The PDK used here is ASAP7 with modified .lib files: the timing, capacitance and power values were changed, while the .lef, .gds and wire RC files are unchanged. All results below are for the modified .lib, and differ from what the original PDK gives.

===== src/rtl/iso7816_pkg.sv =====
// Shared constants and types for the ISO7816 UART path.
// Default F/D ETU, minimum ETU, counter width and sync compensation live here.
package iso7816_pkg;

    localparam int ETU_W_DEF     = 16;
    localparam int ETU_MIN       = 4;
    localparam int ETU_FD_DEF    = 372;
    localparam int SYNC_COMP_DEF = 2;
    localparam int FRAC_W        = 8;

    // Direction of the character core; only RX re-phases on a start edge.
    typedef enum logic {
        BRG_MODE_RX = 1'b0,
        BRG_MODE_TX = 1'b1
    } brg_mode_e;

endpackage


===== src/rtl/iso7816_brg_frac.sv =====
// Fractional ETU accumulator: adds cfg_etu_frac at each wrap and flags the
// following ETU as one cycle longer on carry. Used only with ISO7816_BRG_FRAC_EN.
module iso7816_brg_frac
    import iso7816_pkg::*;
(
    input  logic              clk,
    input  logic              rst,
    input  logic              clr,
    input  logic              step,
    input  logic [FRAC_W-1:0] frac,
    output logic              long_etu
);

    logic [FRAC_W-1:0] acc;
    logic [FRAC_W:0]   sum;

    assign sum = {1'b0, acc} + {1'b0, frac};

    // long_etu is registered at the wrap, so it shapes the ETU that starts there.
    always_ff @(posedge clk or posedge rst) begin
        if (rst) begin
            acc      <= '0;
            long_etu <= 1'b0;
        end else if (clr) begin
            acc      <= '0;
            long_etu <= 1'b0;
        end else if (step) begin
            acc      <= sum[FRAC_W-1:0];
            long_etu <= sum[FRAC_W];
        end
    end

endmodule


===== src/rtl/iso7816_brg.sv =====
// ETU baud rate generator: boundary (tx) and mid-ETU (rx) strobes, start-edge
// re-phasing, run gating. Fractional ETU support under ISO7816_BRG_FRAC_EN.
module iso7816_brg
    import iso7816_pkg::*;
#(
    parameter int ETU_W     = ETU_W_DEF,
    parameter int SYNC_COMP = SYNC_COMP_DEF
) (
    input  logic             clk,
    input  logic             rst,
    input  logic [ETU_W-1:0] cfg_etu_int,
    input  logic [7:0]       cfg_etu_frac,
    input  logic             brg_run,
    input  logic             brg_sync,
    input  logic             brg_txrx,
    output logic             brg_stb_tx,
    output logic             brg_stb_rx
);

    logic [ETU_W-1:0] cnt;
    logic [ETU_W-1:0] etu_len;
    logic [ETU_W-1:0] etu_half;
    logic [ETU_W-1:0] cfg_len;
    logic [ETU_W:0]   wrap_at;
    logic             run_q;
    logic             run_rise;
    logic             sync_ok;
    logic             wrap_hit;
    logic             half_hit;
    logic             wrap_step;
    logic             long_etu;

    assign cfg_len  = (cfg_etu_int < ETU_W'(ETU_MIN)) ? ETU_W'(ETU_MIN) : cfg_etu_int;
    assign run_rise = brg_run & ~run_q;
    assign sync_ok  = brg_sync & (brg_mode_e'(brg_txrx) == BRG_MODE_RX) & brg_run;

    // One extra bit so a long ETU at the maximum length cannot overflow the compare.
    assign wrap_at  = {1'b0, etu_len} + {{ETU_W{1'b0}}, long_etu} - {{ETU_W{1'b0}}, 1'b1};
    assign wrap_hit = ({1'b0, cnt} == wrap_at);
    assign half_hit = (cnt == (etu_half - ETU_W'(1)));

    assign wrap_step = brg_run & ~sync_ok & ~run_rise & wrap_hit;

`ifdef ISO7816_BRG_FRAC_EN
    iso7816_brg_frac u_frac (
        .clk      (clk),
        .rst      (rst),
        .clr      (~brg_run),
        .step     (wrap_step),
        .frac     (cfg_etu_frac),
        .long_etu (long_etu)
    );
`else
    logic unused_frac;

    assign long_etu    = 1'b0;
    assign unused_frac = ^cfg_etu_frac;
`endif

    always_ff @(posedge clk or posedge rst) begin
        if (rst) begin
            cnt        <= '0;
            etu_len    <= ETU_W'(ETU_MIN);
            etu_half   <= ETU_W'(ETU_MIN / 2);
            run_q      <= 1'b0;
            brg_stb_tx <= 1'b0;
            brg_stb_rx <= 1'b0;
        end else begin
            run_q      <= brg_run;
            brg_stb_tx <= 1'b0;
            brg_stb_rx <= 1'b0;
            if (!brg_run) begin
                cnt <= '0;
            end else if (sync_ok) begin
                // Matches from the pre-sync phase are dropped on purpose.
                cnt      <= ETU_W'(SYNC_COMP);
                etu_len  <= cfg_len;
                etu_half <= cfg_len >> 1;
            end else if (run_rise) begin
                // cnt is 0 here, so neither match can fire on the stale length.
                cnt      <= ETU_W'(1);
                etu_len  <= cfg_len;
                etu_half <= cfg_len >> 1;
            end else begin
                if (wrap_hit) begin
                    cnt        <= '0;
                    etu_len    <= cfg_len;
                    etu_half   <= cfg_len >> 1;
                    brg_stb_tx <= 1'b1;
                end else begin
                    cnt <= cnt + ETU_W'(1);
                end
                if (half_hit) begin
                    brg_stb_rx <= 1'b1;
                end
            end
        end
    end

    assert property (@(posedge clk) disable iff (rst) !(brg_stb_tx && brg_stb_rx));

endmodule


===== config.mk =====
export PLATFORM = asap7
export DESIGN_NAME = iso7816_brg
export DESIGN_NICKNAME = d
export VERILOG_FILES = /design/src/rtl/iso7816_pkg.sv /design/src/rtl/iso7816_brg_frac.sv /design/src/rtl/iso7816_brg.sv
export SDC_FILE = /design/constraint.sdc
export NUM_CORES = 1
export LEC_CHECK = 0
export BC_NLDM_LIB_FILES = /design/modified/asap7sc7p5t_AO_RVT_FF_nldm_211120.lib /design/modified/asap7sc7p5t_INVBUF_RVT_FF_nldm_220122.lib /design/modified/asap7sc7p5t_OA_RVT_FF_nldm_211120.lib /design/modified/asap7sc7p5t_SIMPLE_RVT_FF_nldm_211120.lib /design/modified/asap7sc7p5t_SEQ_RVT_FF_nldm_220123.lib
export BUFFER_PORTS_ARGS = -buffer_cell BUFx4_ASAP7_75t_R
export CAP_MARGIN = 20
export CORE_AREA = 1.5 1.5 8.3 15.2
export CORNER = BC
export CTS_CLUSTER_DIAMETER = 10
export CTS_CLUSTER_SIZE = 30
export DETAILED_ROUTE_END_ITERATION = 12
export DIE_AREA = 0 0 9.8 16.7
export GPL_ROUTABILITY_DRIVEN = 1
export HOLD_SLACK_MARGIN = 15.0
export PLACE_DENSITY = 0.74
export SYNTH_ARGS = -nofsm -noshare
export SYNTH_HDL_FRONTEND = slang
export SYNTH_HIERARCHICAL = 1
export SYNTH_MINIMUM_KEEP_SIZE = 0
export SYNTH_SLANG_ARGS = --single-unit

===== constraint.sdc =====
# times in ps, capacitances in fF
create_clock -name clk -period 334 [get_ports clk]
set_clock_uncertainty 20 [all_clocks]
set_input_delay 33.4 -clock clk [delete_from_list [all_inputs] [get_ports clk]]
set_output_delay 33.4 -clock clk [all_outputs]
set_load 2 [all_outputs]

===== asap7_excerpts/config.mk =====
# Excerpt of asap7/config.mk
# A value set with ?= is a default, which the design's own settings replace.
export DONT_USE_CELLS          = *x1p*_ASAP7* *xp*_ASAP7*
export DONT_USE_CELLS          += SDF* ICG*
export PLACE_DENSITY ?= 0.60
export MIN_ROUTING_LAYER       ?= M2
export MIN_CLK_ROUTING_LAYER   ?= M4
export MAX_ROUTING_LAYER       ?= M7

===== asap7_excerpts/tech.lef =====
# Excerpt of asap7/lef/asap7_tech_1x_201209.lef
LAYER M2
  TYPE ROUTING ;
  DIRECTION HORIZONTAL ;
  WIDTH 0.018 ;
  PITCH 0.045 0.036 ;
END M2
LAYER M3
  TYPE ROUTING ;
  DIRECTION VERTICAL ;
  PITCH 0.036 ;
  WIDTH 0.018 ;
END M3
LAYER M4
  TYPE ROUTING ;
  DIRECTION HORIZONTAL ;
  PITCH 0.048 ;
  WIDTH 0.024 ;
END M4
LAYER M5
  TYPE ROUTING ;
  DIRECTION VERTICAL ;
  PITCH 0.048 ;
  WIDTH 0.024 ;
END M5
LAYER M6
  TYPE ROUTING ;
  DIRECTION HORIZONTAL ;
  PITCH 0.064 ;
  WIDTH 0.032 ;
END M6
LAYER M7
  TYPE ROUTING ;
  DIRECTION VERTICAL ;
  PITCH 0.064 ;
  WIDTH 0.032 ;
  TYPE ROUTING ;
  DIRECTION VERTICAL ;
END M7
# Excerpt of asap7/lef/asap7sc7p5t_28_R_1x_220121a.lef
SITE asap7sc7p5t
  CLASS CORE ;
  SIZE 0.054 BY 0.270 ;
END asap7sc7p5t

===== asap7_excerpts/setRC.tcl =====
# Excerpt of asap7/setRC.tcl
# kohm/um and fF/um, for estimates until the routed wires are extracted.
set_layer_rc -layer M2 -resistance 4.62311E-02 -capacitance 1.84542E-01
set_layer_rc -layer M3 -resistance 3.63251E-02 -capacitance 1.53955E-01
set_layer_rc -layer M4 -resistance 2.03083E-02 -capacitance 1.89434E-01
set_layer_rc -layer M5 -resistance 1.93005E-02 -capacitance 1.71593E-01
set_layer_rc -layer M6 -resistance 1.18619E-02 -capacitance 1.76146E-01
set_layer_rc -layer M7 -resistance 1.25311E-02 -capacitance 1.47030E-01
set_wire_rc -signal -resistance 3.23151E-02 -capacitance 1.73323E-01
set_wire_rc -clock -resistance 5.13971E-02 -capacitance 1.44549E-01

===== asap7_excerpts/modified/cells.lib =====
/* Modified .lib (not the original ASAP7 values) */
/* An excerpt, not the whole library; the values are the modified ones that the flow read. Cells:
   for some kinds of gate, the type with the most total area after synthesis (run 1). It also covers
   part of the worst setup path after layout (run 1). Delay tables are given for some arcs of that
   path, cut to the rows and columns near its slews and loads. Where several tables fit an arc's
   edges, the slowest sets its delay; tables that set no delay on this path are left out. Further
   tables are examples, with their first few index points only. All files have the units and
   conditions of the first. Everything else is left out. */
/* /design/modified/asap7sc7p5t_AO_RVT_FF_nldm_211120.lib (modified) */
library (asap7sc7p5t_AO_RVT_FF_nldm_211120) {
  delay_model : table_lookup;
  capacitive_load_unit (1,ff);
  leakage_power_unit : "1pW";
  time_unit : "1ps";
  voltage_unit : "1V";
  input_threshold_pct_fall : 50;
  input_threshold_pct_rise : 50;
  nom_voltage : 0.77;
  output_threshold_pct_fall : 50;
  output_threshold_pct_rise : 50;
  slew_lower_threshold_pct_fall : 10;
  slew_lower_threshold_pct_rise : 10;
  slew_upper_threshold_pct_fall : 90;
  slew_upper_threshold_pct_rise : 90;
  lu_table_template (delay_template_7x7_x1) {
    variable_1 : input_net_transition;
    variable_2 : total_output_net_capacitance;
  }
  cell (AO21x1_ASAP7_75t_R) {
    area : 0.08748;
    leakage_power () {
      value : 100.058;
    }
    pin (Y) {
      direction : output;
      function : "(A1 * A2) + (B)";
      timing () {
        related_pin : "A1";
        timing_sense : positive_unate;
        timing_type : combinational;
        cell_rise (delay_template_7x7_x1) {
          index_1 ("5, 10");
          index_2 ("0.72, 1.44, 2.88");
          values ( \
            "11.075, 13.118, 16.7775", \
            "11.8635, 13.91, 17.5646" \
          );
        }
      }
    }
    pin (A1) {
      direction : input;
      capacitance : 0.675809;
    }
    pin (A2) {
      direction : input;
      capacitance : 0.691249;
    }
    pin (B) {
      direction : input;
      capacitance : 0.691565;
    }
  }
}
/* /design/modified/asap7sc7p5t_INVBUF_RVT_FF_nldm_220122.lib (modified) */
library (asap7sc7p5t_INVBUF_RVT_FF_nldm_211120) {
  lu_table_template (delay_template_7x7_x1) {
    variable_1 : input_net_transition;
    variable_2 : total_output_net_capacitance;
  }
  cell (BUFx6f_ASAP7_75t_R) {
    area : 0.1458;
    leakage_power () {
      value : 247.883;
    }
    pin (Y) {
      direction : output;
      function : "A";
      timing () {
        related_pin : "A";
        timing_sense : positive_unate;
        timing_type : combinational;
        cell_rise (delay_template_7x7_x1) {
          index_1 ("20, 40");
          index_2 ("2.88, 5.76");
          values ( \
            "22.0182, 24.4801", \
            "27.0196, 29.5505" \
          );
        }
      }
    }
    pin (A) {
      direction : input;
      capacitance : 1.18651;
    }
  }
  cell (INVx1_ASAP7_75t_R) {
    area : 0.04374;
    leakage_power () {
      value : 35.2255;
    }
    pin (Y) {
      direction : output;
      function : "!A";
      timing () {
        related_pin : "A";
        timing_sense : negative_unate;
        timing_type : combinational;
        cell_rise (delay_template_7x7_x1) {
          index_1 ("5, 10");
          index_2 ("0.72, 1.44");
          values ( \
            "6.12619, 8.45559", \
            "7.86955, 10.4392" \
          );
        }
      }
    }
    pin (A) {
      direction : input;
      capacitance : 0.587996;
    }
  }
}
/* /design/modified/asap7sc7p5t_OA_RVT_FF_nldm_211120.lib (modified) */
library (asap7sc7p5t_OA_RVT_FF_nldm_211120) {
  lu_table_template (delay_template_7x7_x1) {
    variable_1 : input_net_transition;
    variable_2 : total_output_net_capacitance;
  }
  cell (OA211x2_ASAP7_75t_R) {
    area : 0.11664;
    pin (Y) {
      direction : output;
      function : "(A1 * B * C) + (A2 * B * C)";
      timing () {
        related_pin : "A2";
        timing_sense : positive_unate;
        timing_type : combinational;
        cell_rise (delay_template_7x7_x1) {
          index_1 ("5, 10, 20");
          index_2 ("1.44, 2.88");
          values ( \
            "21.3695, 24.6523", \
            "22.7276, 25.9603", \
            "25.9282, 29.139" \
          );
        }
      }
    }
    pin (A1) {
      direction : input;
      capacitance : 0.492461;
    }
    pin (A2) {
      direction : input;
      capacitance : 0.519081;
    }
    pin (B) {
      direction : input;
      capacitance : 0.397685;
    }
    pin (C) {
      direction : input;
      capacitance : 0.407008;
    }
  }
  cell (OA21x2_ASAP7_75t_R) {
    area : 0.10206;
    leakage_power () {
      value : 181.141;
    }
    pin (Y) {
      direction : output;
      function : "(A1 * B) + (A2 * B)";
    }
    pin (A1) {
      direction : input;
      capacitance : 0.562705;
    }
    pin (A2) {
      direction : input;
      capacitance : 0.590126;
    }
    pin (B) {
      direction : input;
      capacitance : 0.579052;
    }
  }
}
/* /design/modified/asap7sc7p5t_SIMPLE_RVT_FF_nldm_211120.lib (modified) */
library (asap7sc7p5t_SIMPLE_RVT_FF_nldm_250407) {
  lu_table_template (delay_template_7x7) {
    variable_1 : input_net_transition;
    variable_2 : total_output_net_capacitance;
  }
  power_lut_template (power_template_7x7) {
    variable_1 : input_transition_time;
    variable_2 : total_output_net_capacitance;
  }
  cell (AND3x1_ASAP7_75t_R) {
    area : 0.08748;
    cell_leakage_power : 79.9581;
    leakage_power () {
      value : 79.9581;
    }
    pin (Y) {
      direction : output;
      function : "(A * B * C)";
      timing () {
        related_pin : "C";
        timing_sense : positive_unate;
        timing_type : combinational;
        cell_rise (delay_template_7x7) {
          index_1 ("10, 20");
          index_2 ("0.72, 1.44, 2.88");
          values ( \
            "21.1868, 24.2811, 29.5821", \
            "22.6131, 25.7178, 31.0331" \
          );
        }
      }
      internal_power () {
        related_pin : "C";
        rise_power (power_template_7x7) {
          index_1 ("5, 10, 20");
          index_2 ("0.72, 1.44, 2.88");
          values ( \
            "0.344019, 0.353361, 0.364635", \
            "0.333875, 0.343116, 0.354425", \
            "0.324463, 0.330509, 0.340583" \
          );
        }
      }
    }
    pin (A) {
      direction : input;
      capacitance : 0.646789;
    }
    pin (B) {
      direction : input;
      capacitance : 0.606323;
    }
    pin (C) {
      direction : input;
      capacitance : 0.638963;
    }
  }
  cell (AND5x2_ASAP7_75t_R) {
    area : 0.2916;
    pin (Y) {
      direction : output;
      function : "(A * B * C * D * E)";
      timing () {
        related_pin : "A";
        timing_sense : positive_unate;
        timing_type : combinational;
        cell_fall (delay_template_7x7) {
          index_1 ("5, 10, 20");
          index_2 ("5.76, 11.52");
          values ( \
            "24.098, 32.3612", \
            "26.1295, 34.3949", \
            "30.0141, 38.3107" \
          );
        }
      }
    }
    pin (A) {
      direction : input;
      capacitance : 1.07576;
    }
    pin (B) {
      direction : input;
      capacitance : 1.02821;
    }
    pin (C) {
      direction : input;
      capacitance : 1.05969;
    }
    pin (D) {
      direction : input;
      capacitance : 1.02672;
    }
    pin (E) {
      direction : input;
      capacitance : 1.01512;
    }
  }
  cell (MAJx2_ASAP7_75t_R) {
    area : 0.13122;
    cell_leakage_power : 221.08;
    leakage_power () {
      value : 221.08;
    }
    pin (Y) {
      direction : output;
      function : "(A * B) + (A * C) + (B * C)";
      timing () {
        related_pin : "A";
        timing_sense : positive_unate;
        timing_type : combinational;
        cell_rise (delay_template_7x7) {
          index_1 ("5, 10");
          index_2 ("1.44, 2.88, 5.76");
          values ( \
            "24.2814, 28.0381, 34.4646", \
            "26.3917, 30.1426, 36.5535" \
          );
        }
      }
    }
    pin (A) {
      direction : input;
      capacitance : 0.732699;
    }
    pin (B) {
      direction : input;
      capacitance : 1.38828;
    }
    pin (C) {
      direction : input;
      capacitance : 1.19554;
    }
  }
  cell (NAND2x1_ASAP7_75t_R) {
    area : 0.08748;
    cell_leakage_power : 120.488;
    leakage_power () {
      value : 120.488;
    }
    pin (Y) {
      direction : output;
      function : "(!A) + (!B)";
    }
    pin (A) {
      direction : input;
      capacitance : 0.863184;
    }
    pin (B) {
      direction : input;
      capacitance : 0.86444;
    }
  }
  cell (NAND2x2_ASAP7_75t_R) {
    area : 0.1458;
    pin (Y) {
      direction : output;
      function : "(!A) + (!B)";
      timing () {
        related_pin : "A";
        timing_sense : negative_unate;
        timing_type : combinational;
        cell_rise (delay_template_7x7) {
          index_1 ("5, 10, 20");
          index_2 ("1.44, 2.88");
          values ( \
            "10.9372, 13.8022", \
            "13.275, 16.1575", \
            "17.3598, 20.81" \
          );
        }
      }
    }
    pin (A) {
      direction : input;
      capacitance : 1.67927;
    }
    pin (B) {
      direction : input;
      capacitance : 1.77741;
    }
  }
  cell (NOR2x1_ASAP7_75t_R) {
    area : 0.08748;
    cell_leakage_power : 49.5427;
    leakage_power () {
      value : 49.5427;
    }
    pin (Y) {
      direction : output;
      function : "(!A * !B)";
      timing () {
        related_pin : "A";
        timing_sense : negative_unate;
        timing_type : combinational;
        cell_rise (delay_template_7x7) {
          index_1 ("5, 10, 20");
          index_2 ("0.72, 1.44");
          values ( \
            "5.4229, 6.93272", \
            "6.39697, 7.95498", \
            "7.65188, 9.50947" \
          );
        }
      }
    }
    pin (A) {
      direction : input;
      capacitance : 0.969602;
    }
    pin (B) {
      direction : input;
      capacitance : 0.982729;
    }
  }
  cell (OR3x1_ASAP7_75t_R) {
    area : 0.08748;
    cell_leakage_power : 96.1048;
    leakage_power () {
      value : 96.1048;
    }
    pin (Y) {
      direction : output;
      function : "(A) + (B) + (C)";
      timing () {
        related_pin : "A";
        timing_sense : positive_unate;
        timing_type : combinational;
        cell_rise (delay_template_7x7) {
          index_1 ("5, 10, 20");
          index_2 ("0.72, 1.44");
          values ( \
            "7.98842, 9.65288", \
            "9.11376, 10.7803", \
            "10.6509, 12.3414" \
          );
        }
      }
    }
    pin (A) {
      direction : input;
      capacitance : 0.607936;
    }
    pin (B) {
      direction : input;
      capacitance : 0.570264;
    }
    pin (C) {
      direction : input;
      capacitance : 0.601029;
    }
  }
  cell (TIEHIx1_ASAP7_75t_R) {
    area : 0.04374;
    cell_leakage_power : 1.3924;
    leakage_power () {
      value : 1.3924;
    }
    pin (H) {
      direction : output;
      function : "1";
    }
  }
  cell (XNOR2x2_ASAP7_75t_R) {
    area : 0.16038;
    cell_leakage_power : 183.694;
    leakage_power () {
      value : 183.694;
    }
    pin (Y) {
      direction : output;
      function : "(A * B) + (!A * !B)";
      timing () {
        related_pin : "A";
        timing_sense : negative_unate;
        timing_type : combinational;
        when : "!B";
        cell_fall (delay_template_7x7) {
          index_1 ("10, 20, 40");
          index_2 ("1.44, 2.88, 5.76");
          values ( \
            "37.7344, 41.4964, 47.6962", \
            "41.2208, 44.9662, 51.1667", \
            "45.9529, 49.699, 55.8879" \
          );
        }
      }
      internal_power () {
        related_pin : "B";
        rise_power (power_template_7x7) {
          index_1 ("5, 10");
          index_2 ("1.44, 2.88, 5.76");
          values ( \
            "0.794381, 0.806918, 0.817557", \
            "0.786792, 0.798579, 0.809869" \
          );
        }
      }
    }
    pin (A) {
      direction : input;
      capacitance : 0.81168;
    }
    pin (B) {
      direction : input;
      capacitance : 0.760755;
    }
  }
}
/* /design/modified/asap7sc7p5t_SEQ_RVT_FF_nldm_220123.lib (modified) */
library (asap7sc7p5t_SEQ_RVT_FF_nldm_220123) {
  lu_table_template (delay_template_7x7) {
    variable_1 : input_net_transition;
    variable_2 : total_output_net_capacitance;
  }
  power_lut_template (passive_power_template_7x1) {
    variable_1 : input_transition_time;
  }
  cell (DFFASRHQNx1_ASAP7_75t_R) {
    area : 0.37908;
    leakage_power () {
      value : 232.619;
    }
    pin (QN) {
      direction : output;
      function : "IQN";
      timing () {
        related_pin : "CLK";
        timing_sense : non_unate;
        timing_type : rising_edge;
        cell_rise (delay_template_7x7) {
          index_1 ("20, 40");
          index_2 ("1.44, 2.88, 5.76, 11.52");
          values ( \
            "57.2278, 64.6926, 77.0817, 98.1938", \
            "62.254, 69.7208, 82.1091, 103.213" \
          );
        }
      }
    }
    pin (CLK) {
      direction : input;
      capacitance : 0.483026;
      internal_power () {
        when : "(!D * !RESETN * !SETN * !QN)";
        rise_power (passive_power_template_7x1) {
          index_1 ("5, 10");
          values ( \
            "0.28098, 0.276914" \
          );
        }
      }
    }
    pin (D) {
      direction : input;
      capacitance : 0.598492;
    }
    pin (RESETN) {
      direction : input;
      capacitance : 0.770793;
    }
    pin (SETN) {
      direction : input;
      capacitance : 1.11788;
    }
    ff (IQN,IQNN) {
      clear : "!SETN";
      clocked_on : "CLK";
      next_state : "!D";
      preset : "!RESETN";
    }
  }
}

(results with the modified .lib)
# Use of the excerpt's cells after synthesis (run 1)
# cell_type count area_um2
set synth_cells_by_type {}
lappend synth_cells_by_type {DFFASRHQNx1 35 13.268}
lappend synth_cells_by_type {XNOR2x2 24 3.849}
lappend synth_cells_by_type {AND3x1 26 2.274}
lappend synth_cells_by_type {OA21x2 19 1.939}
lappend synth_cells_by_type {NAND2x1 19 1.662}
lappend synth_cells_by_type {OR3x1 18 1.575}
lappend synth_cells_by_type {INVx1 27 1.181}
lappend synth_cells_by_type {BUFx6f 5 0.729}
lappend synth_cells_by_type {AO21x1 8 0.700}
lappend synth_cells_by_type {AND5x2 2 0.583}
lappend synth_cells_by_type {OA211x2 4 0.467}
lappend synth_cells_by_type {NOR2x1 5 0.437}
lappend synth_cells_by_type {MAJx2 1 0.131}
lappend synth_cells_by_type {TIEHIx1 1 0.044}
lappend synth_cells_by_type {{types not in the excerpt (23)} 99 12.218}
lappend synth_cells_by_type {total 293 41.057}

# Worst setup path after layout (run 1), arc by arc
# Loads are pin plus wire capacitance. Wire resistance can move a delay away from a plain table lookup.
dict set report layout_path_start {
  path_type {reg-to-reg}
  launch_clk_at_ps 60.6
}
# cell_type pins edges input_wire_delay_ps input_transition_ps load_fF cell_delay_ps
set layout_arcs {}
lappend layout_arcs {DFFASRHQNx1 CLK->QN rise->rise 0.0 22.9 3.34 67.1}
lappend layout_arcs {BUFx6f A->Y rise->rise 0.5 39.3 2.99 26.9}
lappend layout_arcs {AND3x1 C->Y rise->rise 0.1 10.6 0.76 21.4}
lappend layout_arcs {AND4x1 A->Y rise->rise 0.1 11.8 1.07 26.2}
lappend layout_arcs {XNOR2x2 A->Y rise->fall 0.1 14.8 1.46 39.4}
lappend layout_arcs {AND5x2 A->Y fall->fall 0.3 12.6 4.52 25.1}
lappend layout_arcs {BUFx6f A->Y fall->fall 0.4 19.3 1.78 22.4}
lappend layout_arcs {NAND2x2 A->Y fall->rise 0.2 7.5 2.54 14.2}
lappend layout_arcs {BUFx3 A->Y rise->rise 0.3 20.9 1.86 23.7}
lappend layout_arcs {OA21x2 A1->Y rise->rise 0.1 10.8 0.59 18.0}
lappend layout_arcs {OA211x2 A2->Y rise->rise 0.0 7.9 0.94 21.0}
dict set report layout_capture {
  arrival_ps 368.4
  t_required_ps 359.6
  setup_slack_ps -8.8
}

(results with the modified .lib)
==> results of run 1 <==
==> metrics by stage <==
stage / setup slack, ps / power [mW] / utilization [%] / cell area, um^2 / setup TNS [ps]
global route: -13.49 / 0.3966 / 61.81 / 56.32 / -246.2
floorplan: -10.16 / 0.2322 / - / 42.73 / -162.0
CTS: -5.221 / 0.3803 / 61.71 / 56.24 / -35.99
finish: -8.774 / 0.3818 / 61.81 / 56.32 / -89.48
global placement: -13.63 / 0.2672 / 55.47 / 50.55 / -189.1
detailed placement: -17.94 / 0.2696 / 55.47 / 50.55 / -292.2
==> per-layer routing <==
metal | up-vias | global-route usage [%]
M1 | 1312 | -
M2 | 1830 | 13.31
M3 | 176 | 16.61
M4 | 13 | 1.853
M5 | 0 | 1.686
M6 | 0 | 0
M7 | - | 0
==> critical path: stages (launching register included) <==
cell	delay, ps
DFFASRHQNx1	67
BUFx6f	27
AND3x1	21
AND4x1	26
XNOR2x2	39
AND5x2	25
BUFx6f	22
NAND2x2	14
BUFx3	24
OA21x2	18
OA211x2	21
==> layout make-up <==
| type | instances | area [um^2] |
|---|---|---|
| Tie cell | 35 | 1.531 |
| Timing Repair Buffer | 135 | 11.47 |
| Clock buffer | 6 | 0.6269 |
| Clock inverter | 1 | 0.07290 |
| Sequential cell | 35 | 13.27 |
| Fill cell | 436 | 34.80 |
| Tap cell | 100 | 2.916 |
| Multi-Input combinational cell | 217 | 25.25 |
| Inverter | 27 | 1.181 |
==> Yosys cell counts, types with 4 or more instances <==
library cell,number
DFFASRHQNx1,35
INVx1,27
AND3x1,26
XNOR2x2,24
NAND2x1,19
OA21x2,19
OR3x1,18
XOR2x2,18
AND4x1,12
AND2x2,9
AO21x1,8
OAI21x1,8
BUFx2,7
OR3x4,6
BUFx6f,5
NOR2x1,5
OR4x1,5
AND4x2,4
AND5x1,4
BUFx3,4
OA211x2,4
OR2x2,4
==> power by group <==
part	switching, mW	total (mW)	internal, mW
sequential	0.0117	0.116	0.104
combinational	0.0756	0.171	0.0954
clock	0.0534	0.0948	0.0414
total	0.141	0.382	0.241
==> cell families after synthesis <==
logic type | after synthesis | synth area share [%]
compound gates | 49 | 13.81
fa+ha+maj | 1 | 0.3196
xor+xnor | 44 | 17.26
flops | 35 | 32.32
other cells | 1 | 0.1065
simple gates | 119 | 28.80
buf+inv | 44 | 7.386
==> flip-flops by register name, indices dropped and copies added, names as in the netlist <==
signal and flops:
cnt 16, brg_stb_rx 1, brg_stb_tx 1, run_q 1, etu_half 1, etu_len 15
==> worst min path at each step <==
stage	slack (ps)	from	end
2_1_floorplan	0.6	brg_run	run_q
4_1_cts	16	brg_txrx	cnt[1]
6_report	17	brg_txrx	cnt[1]
3_5_place_dp	29	brg_run	run_q
5_1_grt	17	brg_txrx	cnt[1]
3_3_place_gp	29	brg_run	run_q
==> repair_timing <==
action,CTS,global route
hold buffers,57,0
setup endpoints to repair,32,34
setup buffers,2,1
pin swaps,24,24
endpoints found under the hold margin,40,0
cloned,4,0
gates resized for setup,6,0
==> results.md, run 1 <==
* Final setup fails at 21
* Area leader, netlist: DFFASRHQNx1
* Share of layout cells above drive strength 1 at about 53%
* Worst-path fanout max at 4
* CP Data Required Time at 360 ps
* Routed Antenna Nets at 0
* Total track usage at between 7 and 8%
* Synthesized cell area at 41.06 um^2
* Via count at between 3k and 4k
* Clock buffer count from CTS at 5
* Hold Path Depth at 5
* Ports at 31
* Crit. End Element: flop
* Final period utilization at 102.6%
* Synth top area share at 32.32%
* Grt ovf at 0
* P_leak at 39.64 nW
* Fin worst setup slack at -8.774 ps
* Router iterations before antenna repair at 4
* Final non-filler cell total at 556
* Peak Freq at a little under 3000 MHz
* Initial core utilization at 45.06%
* Setup Crit Path Kind: reg -> reg
* Startpoint types: flop
* Longest Clk Path Bufs at 2
* Most frequent cells in the layout: BUFx2, BUFx3, DFFASRHQNx1, TIEHIx1
* CTS Root Cell: BUFx4
* Vias in the first global route at 3273
* End of the critical path: cnt[0]
* RSZ-0062 raised after global routing: yes
* Core Area at 91.13 um^2
* Wire length on M4 at a little under 70 um
* Top FF cell, synth: DFFASRHQNx1
* Num Clock Sinks at 35
* Die W at between 9 and 10 um
* Largest net degree at the start of global routing at 21
* Crit. Startpoint: etu_len[4]
* Sequential area share after synthesis at 32.32%
* Rel. slew slack at a little over half
* Syn_area_per_cell at between 0.1 and 0.15 um^2
* IO buf count at 22
* Final HPWL DP at around 650 um
* M3 Routed Length at around 530 um
* Worst IR Drop VDD at approximately 2200 uV
* Commonest non-fill, non-tap cell in the layout: BUFx2
* Worst-Skew Late Latency at 61 ps
* R2r startpoint: etu_len[4]
* R2R cell count at 10
* Top Layer Used: M5
* Synthesis warning total at 32
* Ranking of synthesized cells by area: DFFASRHQNx1, XNOR2x2, XOR2x2
* Placed cell count at between 400 and 500
* Iteration-0 DRC Markers at 60
* RR Endpoint: cnt[0]
* Fin. max-slew vios at 0
* Synth Register Bits at 35
* Outcome: finished with violations
* Slew @ Worst Pin at roughly 150 ps
* Clock transition at the registers of the reported paths at between 20 and 25 ps
* Drt drc at 0
* Routed length per instance at between 1.5 and 2 um
* Max Cap Viol at 0
* Routed WL at slightly above 900 um
* Fin. Hold Viols at 0
* Vias per std cell at approximately 6
* Pwr/cell area at ~6800 nW/um^2
* Chip height at roughly 17 um
* Post-synthesis instance total at 293
* Row count at 50
* # H-tree levels at 2
* TritonCTS clock tree: built
* GP Congestion at around 0.54
* Worst Hold Class: in -> reg
* Reg2Reg Setup Slack at -9 ps
* Hold WS at around 17 ps
* Critical Path AT at roughly 370 ps
* Wl on M2 at between 300 and 400 um
* Failing checks: negative setup slack
* Total die area at ~160 um^2
* Yosys cell types at 37
* Final net count at roughly 490
* First-pass GRT wire length at 1.503 mm
* Synth-to-layout area growth at 37.18%
* Final period demand of the worst path at approximately 340 ps
* Fraction of registers with async set or reset after synthesis at 100.0%
* Ant diodes at 0
No activity file was read; power rests on OpenSTA's default activity.
==> inputs of run 2 (changes only) <==
CORE_AREA = 1 1 7.8 14.7   (was 1.5 1.5 8.3 15.2)
DIE_AREA = 0 0 8.8 15.7   (was 0 0 9.8 16.7)
MAX_ROUTING_LAYER = M5   (was unset)
(results with the modified .lib)
==> results.md, run 2 (same netlist as run 1, synthesis figures left out) <==
* Drt drc at 0 (unchanged)
* Worst-path fanout max at 5 (was 4)
* Row count at 50 (unchanged)
* Largest Register: cnt (unchanged)
* Fin. max-slew vios at 0 (unchanged)
* Post-route cell area at 57.58 um^2 (was 56.32 um^2)
* Vias per std cell at 5.844 (was 5.991)
* Routed length per instance at 1.627 um (was 1.656 um)
* CTS Root Cell: BUFx4 (unchanged)
* Clock power frac at 36.6% (was 24.8%)
* Startpoint types: flop (unchanged)
* Chip height at 15.70 um (was 16.70 um)
* Switch share at 32.17% (was 36.85%)
* Pint at 0.3120 mW (was 0.2410 mW)
* Worst-Skew Late Latency at 61 ps (about the same)
* CP Data Required Time at 374 ps (was 360 ps)
* Power share of the sequential group at 25.2% (was 30.4%)
* Core Area at 91.13 um^2 (unchanged)
* Clock buffer count from CTS at 5 (unchanged)
* Rel. slew slack at 52.88% (was 52.25%)
* Top flop regs: cnt (16), etu_len (15) (unchanged)
* Area post-placement at 50.55 um^2 (unchanged)
* Wl on M2 at 313 um (was 308 um)
* Worst IR Drop VDD at 3719 uV (was 2176 uV)
* Router iterations before antenna repair at 4 (unchanged)
* P_leak at 40.75 nW (was 39.64 nW)
* Longest Clk Path Bufs at 2 (unchanged)
* Wire length on M4 at 59 um (was 69 um)
* Routed WL at 916 um (was 921 um)
* Combinational group share of total power at 38.2% (was 44.8%)
* Final net count at 491 (was 485)
* Design Power at 0.4601 mW (was 0.3818 mW)
* Grt ovf at 0 (unchanged)
* Synth-to-layout area growth at 40.24% (was 37.18%)
* Pwr/cell area at 7991 nW/um^2 (was 6778 nW/um^2)
* Total die area at 138.2 um^2 (was 163.7 um^2)
* Vias in the first global route at 3333 (was 3273)
* Largest net degree at the start of global routing at 21 (unchanged)
* Via count at 3290 (was 3331)
* Num Clock Sinks at 35 (unchanged)
* Clock transition at the registers of the reported paths at 25 ps (was 23 ps)
* Failing checks: negative setup slack (unchanged)
* TritonCTS clock tree: built (unchanged)
* Fin. Hold Viols at 0 (unchanged)
* Total track usage at 11.21% (was 7.011%)
* Reg2Reg Setup Slack at -9 ps (about the same)
* Crit. End Element: flop (unchanged)
* P_sw at 0.1480 mW (was 0.1407 mW)
* Worst Hold Class: in -> async (was in -> reg)
* Final HPWL DP at 625.4 um (was 647.9 um)
* Critical Path AT at 383 ps (was 368 ps)
* Ant diodes at 0 (unchanged)
* RSZ-0062 raised after global routing: yes (unchanged)
* Fin worst setup slack at -9.067 ps (was -8.774 ps)
* Share of layout cells above drive strength 1 at 53.78% (was 53.07%)
* Routed Antenna Nets at 0 (unchanged)
* Final period utilization at 102.7% (was 102.6%)
* Initial core utilization at 45.06% (unchanged)
* Peak Freq at 2915 MHz (was 2917 MHz)
* IO buf count at 22 (unchanged)
* Max reg flops at 16 (unchanged)
* Setup Crit Path Kind: reg -> reg (unchanged)
* # H-tree levels at 2 (unchanged)
* First-pass GRT wire length at 1.515 mm (was 1.503 mm)
* Slew @ Worst Pin at 150.8 ps (was 152.8 ps)
* Outcome: finished with violations (unchanged)
* Final setup fails at 23 (was 21)
* Ports at 31 (unchanged)
* M3 Routed Length at 533 um (was 527 um)
* Die W at 8.800 um (was 9.800 um)
* Iteration-0 DRC Markers at 74 (was 60)
* GP Congestion at 0.5976 (was 0.5424)
* Commonest non-fill, non-tap cell in the layout: BUFx2 (unchanged)
* Final period demand of the worst path at 343.1 ps (was 342.8 ps)
* Max Cap Viol at 0 (unchanged)
* Most frequent cells in the layout: BUFx2, BUFx3, DFFASRHQNx1, TIEHIx1 (unchanged)
-- run 2: worst paths after layout --
kind	end	startpoint	cells after the start
hold reg to reg	cnt[0]	run_q	1
setup reg to reg	etu_len[1]	etu_len[1]	10
setup / recovery	etu_len[1]	etu_len[1]	10
hold / removal	etu_len[7]	rst	4
min in group clk	etu_len[2]	cfg_etu_int[2]	6
max in group asynchronous	cnt[15]	rst	5
-- run 2: worst max-delay path, cell delays in order (launching register included) --
cell,delay [ps]
DFFASRHQNx1,72
BUFx3,33
BUFx6f,20
XNOR2x2,30
AND3x1,23
OA21x2,18
OA211x2,29
AND4x2,46
BUFx3,27
OR3x1,11
OAI21x1,9
-- run 2: repair_timing --
| action | in CTS | in global routing |
|---|---|---|
| hold endpoints to repair | 38 | 1 |
| setup buffers | 3 | 4 |
| pin swaps | 30 | 27 |
| cloned | 4 | 0 |
| gates resized for setup | 7 | 0 |
| setup endpoints to repair | 33 | 34 |
| hold buffers | 58 | 1 |
-- run 2: layout make-up --
class	count	area, um^2
Clock inverter	1	0.07290
Tap cell	100	2.916
Tie cell	35	1.531
Fill cell	417	33.55
Clock buffer	7	1.385
Inverter	27	1.181
Multi-Input combinational cell	217	25.25
Timing Repair Buffer	141	11.97
Sequential cell	35	13.27
-- run 2: power groups by stage --
stage                     Combinational, mW  Clock (mW)  Sequential, mW
after floorplan                       0.114           0           0.118
after global placement                0.149           0           0.118
after detailed placement              0.151           0           0.119
after CTS                             0.170       0.169           0.116
after global routing                  0.183       0.174           0.117
final                                 0.176       0.168           0.116
-- run 2: routing by layer --
layer	vias to the layer above	share of wire [%]	track usage (%)
M1	1325	-	-
M2	1818	34	17.09
M3	139	58	20.46
M4	8	6.4	1.768
M5	0	1.1	1.641
M6	0	0	-
M7	-	0	-
-- run 2: metrics by stage --
step / instances / utilization [%] / hold slack (ps) / setup WS [ps] / TNS [ps]
2_1_floorplan: 327 / - / 0.6362 / -10.16 / -162.0
4_1_cts: 558 / 62.72 / 15.39 / -5.200 / -45.57
3_5_place_dp: 485 / 55.47 / 28.91 / -18.48 / -312.4
3_3_place_gp: 485 / 55.47 / 28.82 / -13.71 / -190.8
5_1_grt: 563 / 63.18 / 23.72 / -12.78 / -230.0
6_report: 563 / 63.18 / 26.18 / -9.067 / -91.92
==> inputs of run 3 (changes only) <==
CORE_AREA = 1.2 1.2 8 14.9   (was 1 1 7.8 14.7)
CTS_BUF_LIST = BUFx8_ASAP7_75t_R   (was unset)
DIE_AREA = 0 0 9.2 16.1   (was 0 0 8.8 15.7)
SETUP_SLACK_MARGIN = 10.0   (was unset)
(results with the modified .lib)
==> results.md, run 3 (same netlist as run 1, synthesis figures left out) <==
* Startpoint types: flop (unchanged)
* Fin. Hold Viols at 0 (unchanged)
* P_leak at 39.17 nW (was 40.75 nW)
* Cell Chain, Critical Path: AND5x2, AND3x1, XNOR2x2, OA211x2, NAND2x2, OA21x2, AND3x1 (was BUFx3, BUFx6f, XNOR2x2, AND3x1, OA21x2, OA211x2, AND4x2, BUFx3, OR3x1, OAI21x1)
* CTS Root Cell: BUFx8 (was BUFx4)
* Final period demand of the worst path at 341.3 ps (was 343.1 ps)
* Routed Antenna Nets at 0 (unchanged)
* Vias per std cell at 5.816 (was 5.844)
* Total track usage at 9.677% (was 11.21%)
* Iteration-0 DRC Markers at 43 (was 74)
* Initial core utilization at 45.06% (unchanged)
* Largest net degree at the start of global routing at 21 (unchanged)
* Pwr/cell area at 7372 nW/um^2 (was 7991 nW/um^2)
* Longest Clk Path Bufs at 2 (unchanged)
* Most frequent cells in the layout: BUFx3, BUFx2, DFFASRHQNx1, TIEHIx1, INVx1 (was BUFx2, BUFx3, DFFASRHQNx1, TIEHIx1)
* Combinational group share of total power at 40.7% (was 38.2%)
* Final period utilization at 102.2% (was 102.7%)
* Power share of the sequential group at 28.5% (was 25.2%)
* Setup Crit Path Kind: reg -> reg (unchanged)
* Pint at 0.2620 mW (was 0.3120 mW)
* GP Congestion at 0.6121 (was 0.5976)
* Final HPWL DP at 635 um (was 625.4 um)
* Placed cell count at 485 (unchanged)
* Outcome: finished with violations (unchanged)
* Ports at 31 (unchanged)
* Worst IR Drop VDD at 2287 uV (was 3719 uV)
* Vias in the first global route at 3143 (was 3333)
* Final non-filler cell total at 538 (was 563)
* Fin worst setup slack at -7.300 ps (was -9.067 ps)
* Worst-path fanout max at 8 (was 5)
* Design Power at 0.4076 mW (was 0.4601 mW)
* Worst-Skew Late Latency at 53 ps (was 61 ps)
* CP Data Required Time at 351 ps (was 374 ps)
* Slowest CP cell: DFFASRHQNx1 (unchanged)
* Router iterations before antenna repair at 4 (unchanged)
* R2R cell count at 7 (was 10)
* Slew @ Worst Pin at 145.3 ps (was 150.8 ps)
* Routed length per instance at 1.636 um (was 1.627 um)
* Largest Register: cnt (unchanged)
* Max reg flops at 16 (unchanged)
* P_sw at 0.1456 mW (was 0.1480 mW)
* Core Area at 91.13 um^2 (unchanged)
* IO buf count at 22 (unchanged)
* Pre-CTS setup slack at -19.13 ps (was -18.48 ps)
* Worst Hold Class: in -> reg (was in -> async)
* CP Depth at 7 (was 10)
* Critical Path AT at 358 ps (was 383 ps)
* Peak Freq at 2930 MHz (was 2915 MHz)
* Ant diodes at 0 (unchanged)
* Grt ovf at 0 (unchanged)
* Post-route cell area at 55.29 um^2 (was 57.58 um^2)
* Worst Path Buf+Inv at 0 (was 3)
* Synth-to-layout area growth at 34.66% (was 40.24%)
* RSZ-0062 raised after global routing: yes (unchanged)
* Hold Path Depth at 5
* Die W at 9.200 um (was 8.800 um)
* Max Cap Viol at 0 (unchanged)
* Clock transition at the registers of the reported paths at 17 ps (was 25 ps)
* Share of layout cells above drive strength 1 at 50.68% (was 53.78%)
* # H-tree levels at 2 (unchanged)
* Failing checks: negative setup slack (unchanged)
* Switch share at 35.71% (was 32.17%)
* Area post-placement at 50.55 um^2 (unchanged)
* Final setup fails at 19 (was 23)
* Via count at 3129 (was 3290)
* Crit. End Element: flop (unchanged)
* Commonest non-fill, non-tap cell in the layout: BUFx3 (was BUFx2)
* Num Clock Sinks at 35 (unchanged)
* Total die area at 148.1 um^2 (was 138.2 um^2)
* Final net count at 466 (was 491)
* Worst path max stage delay at 73 ps (was 72 ps)
* Row count at 50 (unchanged)
* TritonCTS clock tree: built (unchanged)
* Rel. slew slack at 54.58% (was 52.88%)
* CP top delay family: simple AND/OR/NAND/NOR gates (was buffers and inverters)
* Routed WL at 880 um (was 916 um)
* CP most frequent cell: AND3x1 (was BUFx3)
* Top flop regs: cnt (16), etu_len (15) (unchanged)
* First-pass GRT wire length at 1.439 mm (was 1.515 mm)
* Drt drc at 0 (unchanged)
* Chip height at 16.10 um (was 15.70 um)
* Fin. max-slew vios at 0 (unchanged)
* Clock buffer count from CTS at 5 (unchanged)
* Clock power frac at 30.8% (was 36.6%)
-- run 3: area by class of cell --
class | count | area (um^2)
Fill cell | 447 | 35.84
Multi-Input combinational cell | 217 | 25.24
Sequential cell | 35 | 13.27
Timing Repair Buffer | 116 | 10.07
Tap cell | 100 | 2.916
Tie cell | 35 | 1.531
Inverter | 27 | 1.181
Clock buffer | 5 | 0.8748
Clock inverter | 3 | 0.2041
-- run 3: stage by stage --
step / hold slack, ps / TNS [ps] / utilization, %
floorplan: 0.6362 / -162.0 / -
finish: 16.25 / -85.95 / 60.67
global placement: 28.88 / -214.6 / 55.47
global route: 18.09 / -276.4 / 60.67
CTS: 16.05 / -65.51 / 60.61
detailed placement: 29.10 / -312.2 / 55.47
-- run 3: routing by layer --
metal / GRT usage (%) / vias up / wire length (um)
M1: - / 1274 / -
M2: 15.48 / 1725 / 315
M3: 16.98 / 118 / 496
M4: 1.463 / 12 / 54
M5: 1.621 / 0 / 13
M6: - / 0 / 0
M7: - / - / 0
-- run 3: power groups by stage --
stage / Sequential [mW] / Clock [mW] / Combinational (mW)
after global placement: 0.118 / 0 / 0.149
final: 0.116 / 0.125 / 0.166
after floorplan: 0.118 / 0 / 0.114
after CTS: 0.116 / 0.126 / 0.165
after global routing: 0.117 / 0.129 / 0.173
after detailed placement: 0.119 / 0 / 0.151
-- run 3: worst paths after layout --
| kind | from | endpoint | slack [ps] |
|---|---|---|---|
| setup / recovery | etu_len[0] | cnt[13] | -7 |
| hold / removal | cfg_etu_int[2] | etu_len[2] | 16 |
| max in group asynchronous | rst | cnt[14] | 186 |
| min in group asynchronous | rst | etu_len[6] | 18 |
| setup reg to reg | etu_len[0] | cnt[13] | -7 |
| hold reg to reg | run_q | cnt[0] | 45 |
-- run 3: what timing repair did --
action / in CTS / in global routing
setup buffers: 2 / 0
resized for setup: 4 / 1
endpoints found under the setup margin: 33 / 34
gates cloned: 4 / 0
hold endpoints to repair: 38 / 0
hold buffers: 39 / 0
pin swaps: 37 / 1
-- run 3: worst register-to-register path: cells and delay by family (launching register included) --
kind             cells  stage delay [ps]
AO/OA/AOI/OAI        2               71
XOR/XNOR             1               36
AND/OR/NAND/NOR      4              124
flip-flops           1               73
